==> config.mk <==
export PLATFORM = asap7
export DESIGN_NAME = unidade_controle
export DESIGN_NICKNAME = d
export VERILOG_FILES = /design/src/rtl/unidade_controle.sv
export SDC_FILE = /design/constraint.sdc
export NUM_CORES = 1
export LEC_CHECK = 0
export ABC_AREA = 1
export BUFFER_PORTS_ARGS = -buffer_cell BUFx2_ASAP7_75t_R
export CORE_ASPECT_RATIO = 1.4
export CORE_MARGIN = 0.75
export CORE_UTILIZATION = 52
export CORNER = BC
export DETAILED_ROUTE_END_ITERATION = 7
export PLACE_DENSITY = 0.93
export SLEW_MARGIN = 5
export SYNTH_ARGS = -nofsm -noshare
export SYNTH_HDL_FRONTEND = slang
export SYNTH_SLANG_ARGS = --single-unit
export TNS_END_PERCENT = 1
==> constraint.sdc <==
# times in ps, capacitances in fF
create_clock -name Clock -period 180 [get_ports Clock]
set_input_delay 0 -clock Clock [delete_from_list [all_inputs] [get_ports Clock]]
set_output_delay 0 -clock Clock [all_outputs]
set_load 1 [all_outputs]
==> src/rtl/unidade_controle.sv <==
// Control unit for the simple 9-bit processor: decodes IR against the external
// step counter and produces datapath enables, register selects and Done/Clear.
module unidade_controle (
  input  logic       Clock,
  input  logic       Reset,
  input  logic       Run,
  input  logic [8:0] DIN,
  input  logic [2:0] Tstep,
  input  logic       G_zero,
  output logic       Clear,
  output logic       Done,
  output logic       IRin,
  output logic [7:0] Rout,
  output logic [7:0] Rin,
  output logic       Gout,
  output logic       DINout,
  output logic       Ain,
  output logic       Gin,
  output logic [1:0] AluOp,
  output logic       Illegal
);

  localparam logic [2:0] T0 = 3'd0;
  localparam logic [2:0] T1 = 3'd1;
  localparam logic [2:0] T2 = 3'd2;
  localparam logic [2:0] T3 = 3'd3;

  localparam logic [2:0] OP_MV   = 3'b000;
  localparam logic [2:0] OP_MVI  = 3'b001;
  localparam logic [2:0] OP_ADD  = 3'b010;
  localparam logic [2:0] OP_SUB  = 3'b011;
  localparam logic [2:0] OP_AND  = 3'b100;
  localparam logic [2:0] OP_MVNZ = 3'b101;

  logic [8:0] ir;
  logic       nz_flag;
  logic [2:0] opcode;
  logic [2:0] rx;
  logic [2:0] ry;

  assign opcode = ir[8:6];
  assign rx     = ir[5:3];
  assign ry     = ir[2:0];

  function automatic logic [7:0] reg_sel(input logic [2:0] idx);
    return 8'b0000_0001 << idx;
  endfunction

  function automatic logic is_alu(input logic [2:0] op);
    return (op == OP_ADD) || (op == OP_SUB) || (op == OP_AND);
  endfunction

  function automatic logic [1:0] alu_code(input logic [2:0] op);
    case (op)
      OP_SUB:  return 2'b01;
      OP_AND:  return 2'b10;
      default: return 2'b00;
    endcase
  endfunction

  always_comb begin
    Clear   = 1'b0;
    Done    = 1'b0;
    IRin    = 1'b0;
    Rout    = 8'h00;
    Rin     = 8'h00;
    Gout    = 1'b0;
    DINout  = 1'b0;
    Ain     = 1'b0;
    Gin     = 1'b0;
    AluOp   = 2'b00;
    Illegal = 1'b0;
    if (Reset) begin
      Clear = 1'b1;
    end else begin
      case (Tstep)
        T0: begin
          if (Run) IRin  = 1'b1;
          else     Clear = 1'b1;
        end
        T1: begin
          case (opcode)
            OP_MV: begin
              Rout  = reg_sel(ry);
              Rin   = reg_sel(rx);
              Done  = 1'b1;
              Clear = 1'b1;
            end
            OP_MVI: begin
              DINout = 1'b1;
              Rin    = reg_sel(rx);
              Done   = 1'b1;
              Clear  = 1'b1;
            end
            OP_ADD, OP_SUB, OP_AND: begin
              Rout = reg_sel(rx);
              Ain  = 1'b1;
            end
            OP_MVNZ: begin
              // Conditional move completes either way; only the selects depend on the flag.
              if (nz_flag) begin
                Rout = reg_sel(ry);
                Rin  = reg_sel(rx);
              end
              Done  = 1'b1;
              Clear = 1'b1;
            end
            default: begin
              Illegal = 1'b1;
              Done    = 1'b1;
              Clear   = 1'b1;
            end
          endcase
        end
        T2: begin
          if (is_alu(opcode)) begin
            Rout  = reg_sel(ry);
            Gin   = 1'b1;
            AluOp = alu_code(opcode);
          end else begin
            Clear = 1'b1;
          end
        end
        T3: begin
          if (is_alu(opcode)) begin
            Gout  = 1'b1;
            Rin   = reg_sel(rx);
            Done  = 1'b1;
            Clear = 1'b1;
          end else begin
            Clear = 1'b1;
          end
        end
        // Unassigned steps only pull the counter back to T0.
        default: Clear = 1'b1;
      endcase
    end
  end

  always_ff @(posedge Clock) begin
    if (Reset) begin
      ir      <= 9'd0;
      nz_flag <= 1'b0;
    end else begin
      if (IRin) ir <= DIN;
      // G holds the ALU result being written back this cycle.
      if (Tstep == T3 && is_alu(opcode)) nz_flag <= ~G_zero;
    end
  end

endmodule

==> flow_metrics.py, run 1 <==
metrics = {
    "power_and_ir_drop": {
        "combPwrFrac": 0.339,
        "peakVddDrop_uv": 2230,
        "p_clk_frac": 0.225,
        "swShare": 0.336,
        "p_per_area_nw_per_um2": 8780,
        "power.switching_mw": 0.0719,
        "power_mw": 0.214,
        "pwr-share-seq": 0.437,
        "internal_power_mw": 0.142,
        "leakage_nw": 15.2,
    },
    "clocking": {
        "cts_tree": "built",
        "clkTransAtPathRegs_ps": 12,
        "cts-root-buf": "BUFx2",
        "cts.sinks": 10,
        "cts-buffers-inserted": 3,
        "cts_max_level": 1,
        "clock_latency_ps": 29,
        "cts_buffer_depth": 2,
    },
    "hold_path": {
        "min_to": "ir[7]",
        "hold_start": "DIN[7]",
        "hold_class": "in -> reg",
        "min_path_cells": 4,
    },
    "yosys": {
        "ys_ff_latch": 10,
        "synth_top_area_cell": "DFFHQNx1",
        "synthCells": 156,
        "ys_types": 22,
        "synth_warnings": 1,
        "syn-mean-instance-area_um2": 0.111,
        "yosys.area.top_type_share": 0.168,
        "synth_nets": 172,
        "synth_seq_area_share": 0.168,
        "synth.area.top_cells": "DFFHQNx1 (17%), NAND2x1 (12%), AOI21x1 (11%), NOR2x1 (10%), AOI211x1 (9.1%)",
        "synth_area_um2": 17.3,
    },
    "layout": {
        "fillers": 163,
        "final-seq-area_um2": 2.95,
        "drive_gt1_frac": 0.413,
        "syn_to_final_growth_pct": 40.7,
        "nets": 243,
        "antenna_cells": 0,
        "multi_input_area_um2": 12.6,
    },
    "critical_path": {
        "worstSetupEndpointType": "output pin",
        "cp_max_fo": 8,
        "rrSetupSlack_ps": 29,
        "r2r_end": "nz_flag",
        "slowest_stage": "DFFHQNx2",
        "crit_arrival_ps": 190,
        "path_class": "reg -> out",
        "path_cells": "INVx4 > NAND2x2 > OAI21x1 > NAND2x2 > NOR2x2 > INVx4 > AOI21x1 > BUFx3",
        "rr_startpoint": "ir[7]",
        "startpoint_type": "flop",
        "crit_path_max_incr_delay_ps": 52,
        "r2r_cells": 7,
        "cp_data_required_time_ps": 180,
    },
    "floorplan": {
        "die_height_um": 8.33,
        "die_w_um": 6.38,
        "dieArea_um2": 53.1,
        "io_pins": 42,
        "core_area_um2": 32.8,
        "rows": 25,
        "initial_core_util": 0.528,
    },
    "timing": {
        "setup_viol": 17,
        "drv_slew": 0,
        "worst_slack_ps": -10.3,
        "worstMarginPinSlew_ps": 77.6,
        "timing.final.crit_share": 1.06,
        "max-slew-margin-rel": 0.757,
        "finalClockSkew_ps": 0.0561,
        "max_freq_mhz": 5250,
        "rsz0062_at_grt": "true",
        "hold_violations": 0,
        "period_needed_ps": 190,
    },
    "global_route": {
        "grt_pass1_wl_um": 615,
        "grt_pass1_vias": 1570,
        "grt_overflow": 0,
        "grtUsageTotal": 0.0920,
        "grt_max_degree": 20,
    },
    "routing": {
        "drcViolationCount": 0,
        "routed_wl_um": 380,
        "drtIter0Drc": 0,
        "routedWlPerCell_um": 1.38,
        "drtAntennaViolNets": 0,
        "vias_per_cell": 5.71,
        "first_pass_iters": 1,
        "num_vias": 1569,
    },
    "placed_design": {
        "preCtsSetupSlack_ps": 13.5,
        "dp_hpwl_um": 275,
        "routabilityCongestion": 0.485,
        "port_buffers": 41,
    },
    "flow_run": {
        "maxCapViolCount": 0,
    },
    "outcome": {
        "run_status": "finished, violations left",
        "violations": "negative setup slack",
    },
}
==> critical path: cells and delay by family (launching register included) <==
kind | cells | cell delay (ps)
AND/OR/NAND/NOR | 3 | 42
AO/OA/AOI/OAI | 2 | 28
buffers and inverters | 3 | 37
flip-flops | 1 | 52
==> layout by cell type, fill, tap and decap left out, drive strengths merged <==
cell / instances
AND3: 9
INV: 26
OAI21: 10
AND4: 2
OR3: 4
AO21: 2
NAND2: 26
OA211: 1
DFFHQN: 10
AOI211: 9
AND2: 1
NAND3: 8
BUF: 77
AOI21: 17
NOR2: 23
==> power by group through the flow <==
stage	Clock, mW	Combinational [mW]	Sequential [mW]
floorplan	0	0.0449	0.0935
global placement	0	0.0580	0.0957
detailed placement	0	0.0586	0.0958
CTS	0.0475	0.0694	0.0935
global route	0.0523	0.0757	0.0937
finish	0.0481	0.0725	0.0935
==> cell families after synthesis <==
logic type | Yosys count | synth area share
compound gates | 39 | 0.289
flops | 10 | 0.168
buf+inv | 34 | 0.119
simple gates | 73 | 0.424
==> through the flow <==
step	hold slack, ps	utilization	area, µm²	TNS [ps]	std cells
CTS	1.04	0.730	23.9	-191	270
finish	1.42	0.744	24.4	-145	275
global route	-0.0142	0.744	24.4	-306	275
global placement	16.8	0.665	21.8	0	248
detailed placement	17.0	0.665	21.8	0	248
floorplan	4.13	-	17.3	0	156
==> timing repair <==
item	CTS	global route
setup endpoints to repair	19	20
pin swaps	8	6
hold endpoints to repair	10	0
gates resized for setup	18	1
setup buffers	1	5
hold buffers	18	0
==> sequential cells by signal, indices dropped and copies added (netlist names) <==
| register | cells |
|---|---|
| ir | 9 |
| nz_flag | 1 |
==> Yosys cell counts <==
master,instances
AND2x2,1
AND3x1,9
AND4x1,2
AO21x1,2
AOI211x1,9
AOI21x1,17
BUFx2,3
BUFx3,2
BUFx4f,1
BUFx6f,2
DFFHQNx1,10
INVx1,23
INVx3,1
INVx4,2
NAND2x1,23
NAND2x2,3
NAND3x1,8
NOR2x1,20
NOR2x2,3
OA211x2,1
OAI21x1,10
OR3x1,4
==> routing by layer <==
| layer | GRT usage | up-vias | routed length (µm) |
|---|---|---|---|
| M7 | 0 | - | 0 |
| M6 | 0 | 0 | 0 |
| M5 | 0.0551 | 0 | 22 |
| M4 | 0.0259 | 35 | 23 |
| M3 | 0.214 | 74 | 217 |
| M2 | 0.149 | 815 | 116 |
| M1 | - | 645 | - |
==> final cells by class <==
class / count / share of cell area
well taps: 50 / 0.0598
inverters: 26 / 0.0514
multi-input cells: 112 / 0.517
repair buffers: 74 / 0.242
flip-flops and latches: 10 / 0.121
clock buffers: 3 / 0.00897
==> how the worst max path moves through the flow <==
stage / start / end / slack, ps / cells after the start
2_1_floorplan: ir[7] / Rout[0] / 28 / 8
3_3_place_gp: ir[7] / Rout[6] / 16 / 6
3_5_place_dp: ir[7] / Rout[5] / 14 / 6
4_1_cts: ir[7] / Rout[5] / -14 / 8
5_1_grt: ir[7] / Rin[5] / -20 / 8
6_report: ir[7] / Rin[5] / -10 / 8
No activity file was read; power rests on OpenSTA's default activity.
==> run 2: changes to the inputs <==
--- a/config.mk
+++ b/config.mk
@@ -6,6 +6,7 @@
 export NUM_CORES = 1
 export LEC_CHECK = 0
 export ABC_AREA = 1
+export ABC_CLOCK_PERIOD_IN_PS = 180
 export BUFFER_PORTS_ARGS = -buffer_cell BUFx2_ASAP7_75t_R
 export CORE_ASPECT_RATIO = 1.4
 export CORE_MARGIN = 0.75
==> constraint.sdc (replaced) <==
# times in ps, capacitances in fF
create_clock -name Clock -period 180 [get_ports Clock]
set_input_delay 9 -clock Clock [delete_from_list [all_inputs] [get_ports Clock]]
set_output_delay 9 -clock Clock [all_outputs]
set_load 1 [all_outputs]
==> flow_metrics.py, run 2 (synthesized netlist as in run 1, its figures left out) <==
metrics = {
    "outcome": {
        "run_status": "finished, violations left",
        "violations": "negative setup slack",
    },
    "global_route": {
        "grt_max_degree": 20,
        "grt_overflow": 0,
        "grt_pass1_vias": 1506,
        "grtUsageTotal": 0.0856,
        "grt_pass1_wl_um": 595,
    },
    "layout": {
        "largest_register": "ir",
        "syn_to_final_growth_pct": 39.6,
        "final_common_cell": "BUFx2",
        "largest_reg_flops": 9,
        "fillers": 160,
        "nets": 236,
        "antenna_cells": 0,
        "reg_top3": "ir x9, nz_flag x1",
        "drive_gt1_frac": 0.406,
        "final_cell_mix": "BUFx2 (41), BUFx3 (26), INVx1 (23)",
    },
    "power_and_ir_drop": {
        "internal_power_mw": 0.154,
        "swShare": 0.326,
        "p_per_area_nw_per_um2": 9460,
        "pwr-share-seq": 0.408,
        "power_mw": 0.229,
        "combPwrFrac": 0.310,
        "p_clk_frac": 0.283,
        "peakVddDrop_uv": 2610,
        "leakage_nw": 15.3,
        "power.switching_mw": 0.0745,
    },
    "timing": {
        "hold_violations": 0,
        "timing.final.crit_share": 1.14,
        "setup_viol": 20,
        "finalClockSkew_ps": 0.192,
        "worstMarginPinSlew_ps": 76.5,
        "max_freq_mhz": 4870,
        "rsz0062_at_grt": "true",
        "period_needed_ps": 206,
        "max-slew-margin-rel": 0.761,
        "timing.setup.tns_ps": -424,
        "whs_ps": 2.17,
        "worst_slack_ps": -25.5,
        "drv_slew": 0,
    },
    "critical_path": {
        "startpoint_type": "flop",
        "cp_data_required_time_ps": 171,
        "path_cells": "BUFx6f > NAND2x2 > OAI21x1 > INVx3 > NOR2x2 > OAI21x1 > NAND2x1 > BUFx2",
        "path_class": "reg -> out",
        "crit_path_max_incr_delay_ps": 52,
        "crit_top_cell": "OAI21x1",
        "slowest_stage": "DFFHQNx2",
        "critical-path-top-delay-family": "flip-flops",
        "critPathBufInv": 3,
        "worstSetupEndpointType": "output pin",
        "cp_max_fo": 6,
        "crit_arrival_ps": 197,
    },
    "clocking": {
        "cts_buffer_depth": 2,
        "cts_max_level": 1,
        "clock_latency_ps": 29,
        "cts.sinks": 10,
        "clkTransAtPathRegs_ps": 14,
        "cts-root-buf": "BUFx2",
        "cts_tree": "built",
        "cts-buffers-inserted": 3,
    },
    "floorplan": {
        "rows": 25,
        "die_height_um": 8.33,
        "initial_core_util": 0.528,
        "io_pins": 42,
        "dieArea_um2": 53.1,
        "die_w_um": 6.38,
        "core_area_um2": 32.8,
    },
    "routing": {
        "vias_per_cell": 5.49,
        "m4_length_um": 18,
        "drtIter0Drc": 16,
        "first_pass_iters": 2,
        "routedWlPerCell_um": 1.29,
        "wl_m3_um": 197,
        "drcViolationCount": 0,
        "drtAntennaViolNets": 0,
        "num_vias": 1477,
        "routed_wl_um": 346,
        "wl_m2_um": 108,
    },
    "flow_run": {
        "maxCapViolCount": 0,
    },
    "placed_design": {
        "preCtsSetupSlack_ps": 5.15,
        "dp_hpwl_um": 286,
        "routabilityCongestion": 0.502,
        "port_buffers": 41,
    },
    "hold_path": {
        "hold_class": "in -> reg",
    },
}
## run 2: routing by layer
metal,track usage,share of wire
M2,0.139,0.31
M3,0.212,0.57
M4,0.0141,0.052
M5,0.0428,0.061
M6,0,0
M7,0,0
## run 2: cell type report
class	instances	area [µm²]	area share
multi-input combinational	112	12.7	0.526
timing repair buffer	67	5.48	0.227
sequential	10	2.95	0.122
tap	50	1.46	0.0602
inverter	26	1.25	0.0518
clock buffer	4	0.335	0.0139
## run 2: final timing paths
check / end / cells past startpoint / start / slack (ps)
max: Rout[2] / 8 / ir[7] / -26
min: nz_flag / 4 / Reset / 2
min reg2reg: nz_flag / 1 / nz_flag / 43
max reg2reg: nz_flag / 7 / ir[7] / 24
## run 2: power by group through the flow
stage	clock network (mW)	registers [mW]	logic, mW
5_1_grt	0.0684	0.0935	0.0741
3_5_place_dp	0	0.0957	0.0604
4_1_cts	0.0656	0.0932	0.0702
6_report	0.0648	0.0933	0.0709
2_1_floorplan	0	0.0935	0.0449
3_3_place_gp	0	0.0956	0.0597
## run 2: metrics by stage
step | instances | util | area (µm²)
floorplan | 156 | - | 17.3
global placement | 251 | 0.673 | 22.1
detailed placement | 251 | 0.673 | 22.1
CTS | 269 | 0.737 | 24.2
global route | 269 | 0.738 | 24.2
finish | 269 | 0.738 | 24.2
## run 2: timing repair
action,CTS,global route
pin swaps,6,5
hold buffers,10,0
setup endpoints to repair,20,21
setup buffers,5,0
hold endpoints to repair,10,0
gates resized for setup,21,2
## run 2: worst reg2reg max path: stages (launching register included)
cell and delay (ps):
DFFHQNx2 52, BUFx6f 19, NAND2x2 8, OAI21x1 19, NAND2x2 16, BUFx3 17
OAI21x1 8, AOI21x1 10
==> run 3: changes to the inputs <==
--- a/config.mk
+++ b/config.mk
@@ -5,15 +5,15 @@
 export SDC_FILE = /design/constraint.sdc
 export NUM_CORES = 1
 export LEC_CHECK = 0
-export ABC_AREA = 1
 export ABC_CLOCK_PERIOD_IN_PS = 180
 export BUFFER_PORTS_ARGS = -buffer_cell BUFx2_ASAP7_75t_R
 export CORE_ASPECT_RATIO = 1.4
 export CORE_MARGIN = 0.75
-export CORE_UTILIZATION = 52
+export CORE_UTILIZATION = 49
 export CORNER = BC
 export DETAILED_ROUTE_END_ITERATION = 7
-export PLACE_DENSITY = 0.93
+export PLACE_DENSITY = 0.92
+export RECOVER_POWER = 25
 export SLEW_MARGIN = 5
 export SYNTH_ARGS = -nofsm -noshare
 export SYNTH_HDL_FRONTEND = slang
==> flow_metrics.py, run 3 <==
metrics = {
    "layout": {
        "postLayoutCoreUtil": 0.780,
        "nets": 201,
        "final_cell_mix": "BUFx2 (38), BUFx3 (29), INVx1 (12)",
        "antenna_cells": 0,
        "syn_to_final_growth_pct": 50.9,
        "reg_top3": "ir x9, nz_flag x1",
        "drive_gt1_frac": 0.667,
        "fillers": 121,
        "largest_register": "ir",
        "largest_reg_flops": 9,
        "final_common_cell": "BUFx2",
        "layoutNonFillerInstCount": 227,
    },
    "timing": {
        "drv_slew": 0,
        "whs_ps": 0.539,
        "worst_slack_ps": -24.9,
        "hold_violations": 0,
        "timing.setup.tns_ps": -445,
        "finalClockSkew_ps": 0.0753,
        "rsz0062_at_grt": "true",
        "max_freq_mhz": 4880,
        "timing.final.crit_share": 1.14,
        "worstMarginPinSlew_ps": 115,
        "setup_viol": 21,
        "period_needed_ps": 205,
        "max-slew-margin-rel": 0.641,
    },
    "critical_path": {
        "crit_path_end": "Rout[2]",
        "crit_arrival_ps": 196,
        "startpoint": "ir[7]",
        "path_class": "reg -> out",
        "cp_data_required_time_ps": 171,
        "worstSetupEndpointType": "output pin",
        "cp_max_fo": 6,
        "r2r_cells": 6,
        "r2r_end": "nz_flag",
        "rr_startpoint": "ir[7]",
        "startpoint_type": "flop",
        "rrSetupSlack_ps": 24,
    },
    "yosys": {
        "synth_flop_cell": "DFFHQNx1",
        "synthCells": 119,
        "ys_ff_latch": 10,
        "yosys.cell_count.top_type": "INVx1",
        "synth_seq_area_share": 0.217,
        "synth.area.top_cells": "DFFHQNx1 (22%), OA211x2 (9.6%), AND3x2 (6.8%), AND3x1 (5.9%), NAND2x1 (5.9%)",
        "async_flop_share": 0,
        "synth_top_area_cell": "DFFHQNx1",
        "syn-mean-instance-area_um2": 0.113,
        "synth_commonest_cells": "INVx1 (12), OA211x2 (11), DFFHQNx1 (10)",
        "synth_warnings": 1,
        "synth_area_um2": 13.4,
        "yosys.area.top_type_share": 0.217,
        "synth_nets": 135,
        "ys_types": 29,
    },
    "global_route": {
        "grt_pass1_wl_um": 516,
        "grtUsageTotal": 0.0875,
        "grt_overflow": 0,
        "grt_pass1_vias": 1345,
        "grt_max_degree": 20,
    },
    "flow_run": {
        "maxCapViolCount": 0,
    },
    "hold_path": {
        "hold_class": "in -> reg",
        "min_path_cells": 3,
    },
    "routing": {
        "num_vias": 1440,
        "first_pass_iters": 2,
        "drtIter0Drc": 53,
        "routed_wl_um": 331,
        "routedWlPerCell_um": 1.46,
        "drtAntennaViolNets": 0,
        "drcViolationCount": 0,
        "vias_per_cell": 6.34,
    },
    "clocking": {
        "clkTransAtPathRegs_ps": 13,
        "cts.sinks": 10,
        "clock_latency_ps": 28,
        "cts_buffer_depth": 2,
        "cts_tree": "built",
        "cts-buffers-inserted": 3,
        "cts-root-buf": "BUFx2",
        "cts_max_level": 1,
    },
    "power_and_ir_drop": {
        "leakage_nw": 15.1,
        "power_mw": 0.208,
        "peakVddDrop_uv": 4530,
        "p_per_area_nw_per_um2": 10200,
    },
    "placed_design": {
        "placed_cells": 204,
        "dp_hpwl_um": 245,
        "port_buffers": 41,
        "routabilityCongestion": 0.510,
    },
    "floorplan": {
        "initial_core_util": 0.517,
        "die_height_um": 7.69,
        "io_pins": 42,
        "die_w_um": 5.92,
        "dieArea_um2": 45.6,
        "rows": 22,
        "core_area_um2": 26.0,
    },
    "outcome": {
        "run_status": "finished, violations left",
        "violations": "negative setup slack",
    },
}
run 3: stage by stage:
step / cell area (µm²) / setup slack (ps)
3_5_place_dp: 17.7 / 0.699
5_1_grt: 20.3 / -30.7
4_1_cts: 19.7 / -23.6
6_report: 20.3 / -24.9
2_1_floorplan: 13.4 / 10.7
3_3_place_gp: 17.7 / 5.00
run 3: where the power goes:
part | switching (mW) | leakage (nW) | internal (mW) | total [mW]
clock network | 0.0264 | 0.130 | 0.0224 | 0.0489
registers | 0.00392 | 1.69 | 0.0879 | 0.0918
logic | 0.0299 | 13.3 | 0.0371 | 0.0670
total | 0.0603 | 15.1 | 0.147 | 0.208
run 3: logic make-up (layout without fill, tap and decap cells):
logic type	count (synthesis)	count (layout)	share of synthesized area
AND/OR/NAND/NOR	56	56	0.416
AO/OA/AOI/OAI	30	30	0.245
buffers and inverters	22	86	0.110
flip-flops	10	10	0.217
XOR/XNOR	1	1	0.0119
run 3: worst min-delay path by stage:
stage              end  startpoint  slack, ps
2_1_floorplan  nz_flag       Reset          4
3_3_place_gp   nz_flag       Reset         20
3_5_place_dp   nz_flag       Reset         21
4_1_cts          ir[2]      DIN[2]        0.1
5_1_grt        nz_flag       Reset        0.1
6_report       nz_flag       Reset        0.5
run 3: worst max-delay path: stages (launching register included):
cell,delay [ps]
DFFHQNx1,47
INVx1,12
AND2x2,18
OR2x6,20
AO32x1,31
AO32x1,25
BUFx2,14
run 3: metal layers:
metal	wire [µm]	track usage
M7	0	0
M6	0	0
M3	179	0.193
M2	102	0.163
M5	18	0.0414
M4	30	0.0229
run 3: layout make-up:
| type | instances | area, µm² | share of cell area |
|---|---|---|---|
| Inverter | 14 | 0.685 | 0.0338 |
| Multi-Input combinational cell | 87 | 9.33 | 0.460 |
| Clock buffer | 3 | 0.219 | 0.0108 |
| Timing Repair Buffer | 69 | 5.82 | 0.287 |
| Tap cell | 44 | 1.28 | 0.0633 |
| Sequential cell | 10 | 2.93 | 0.145 |
run 3: what timing repair did:
action / CTS / global route
hold endpoints to repair: 4 / 5
hold buffers: 4 / 5
pin swaps: 14 / 9
endpoints found under the setup margin: 19 / 23
gates resized for setup: 18 / 5
setup buffers: 11 / 0
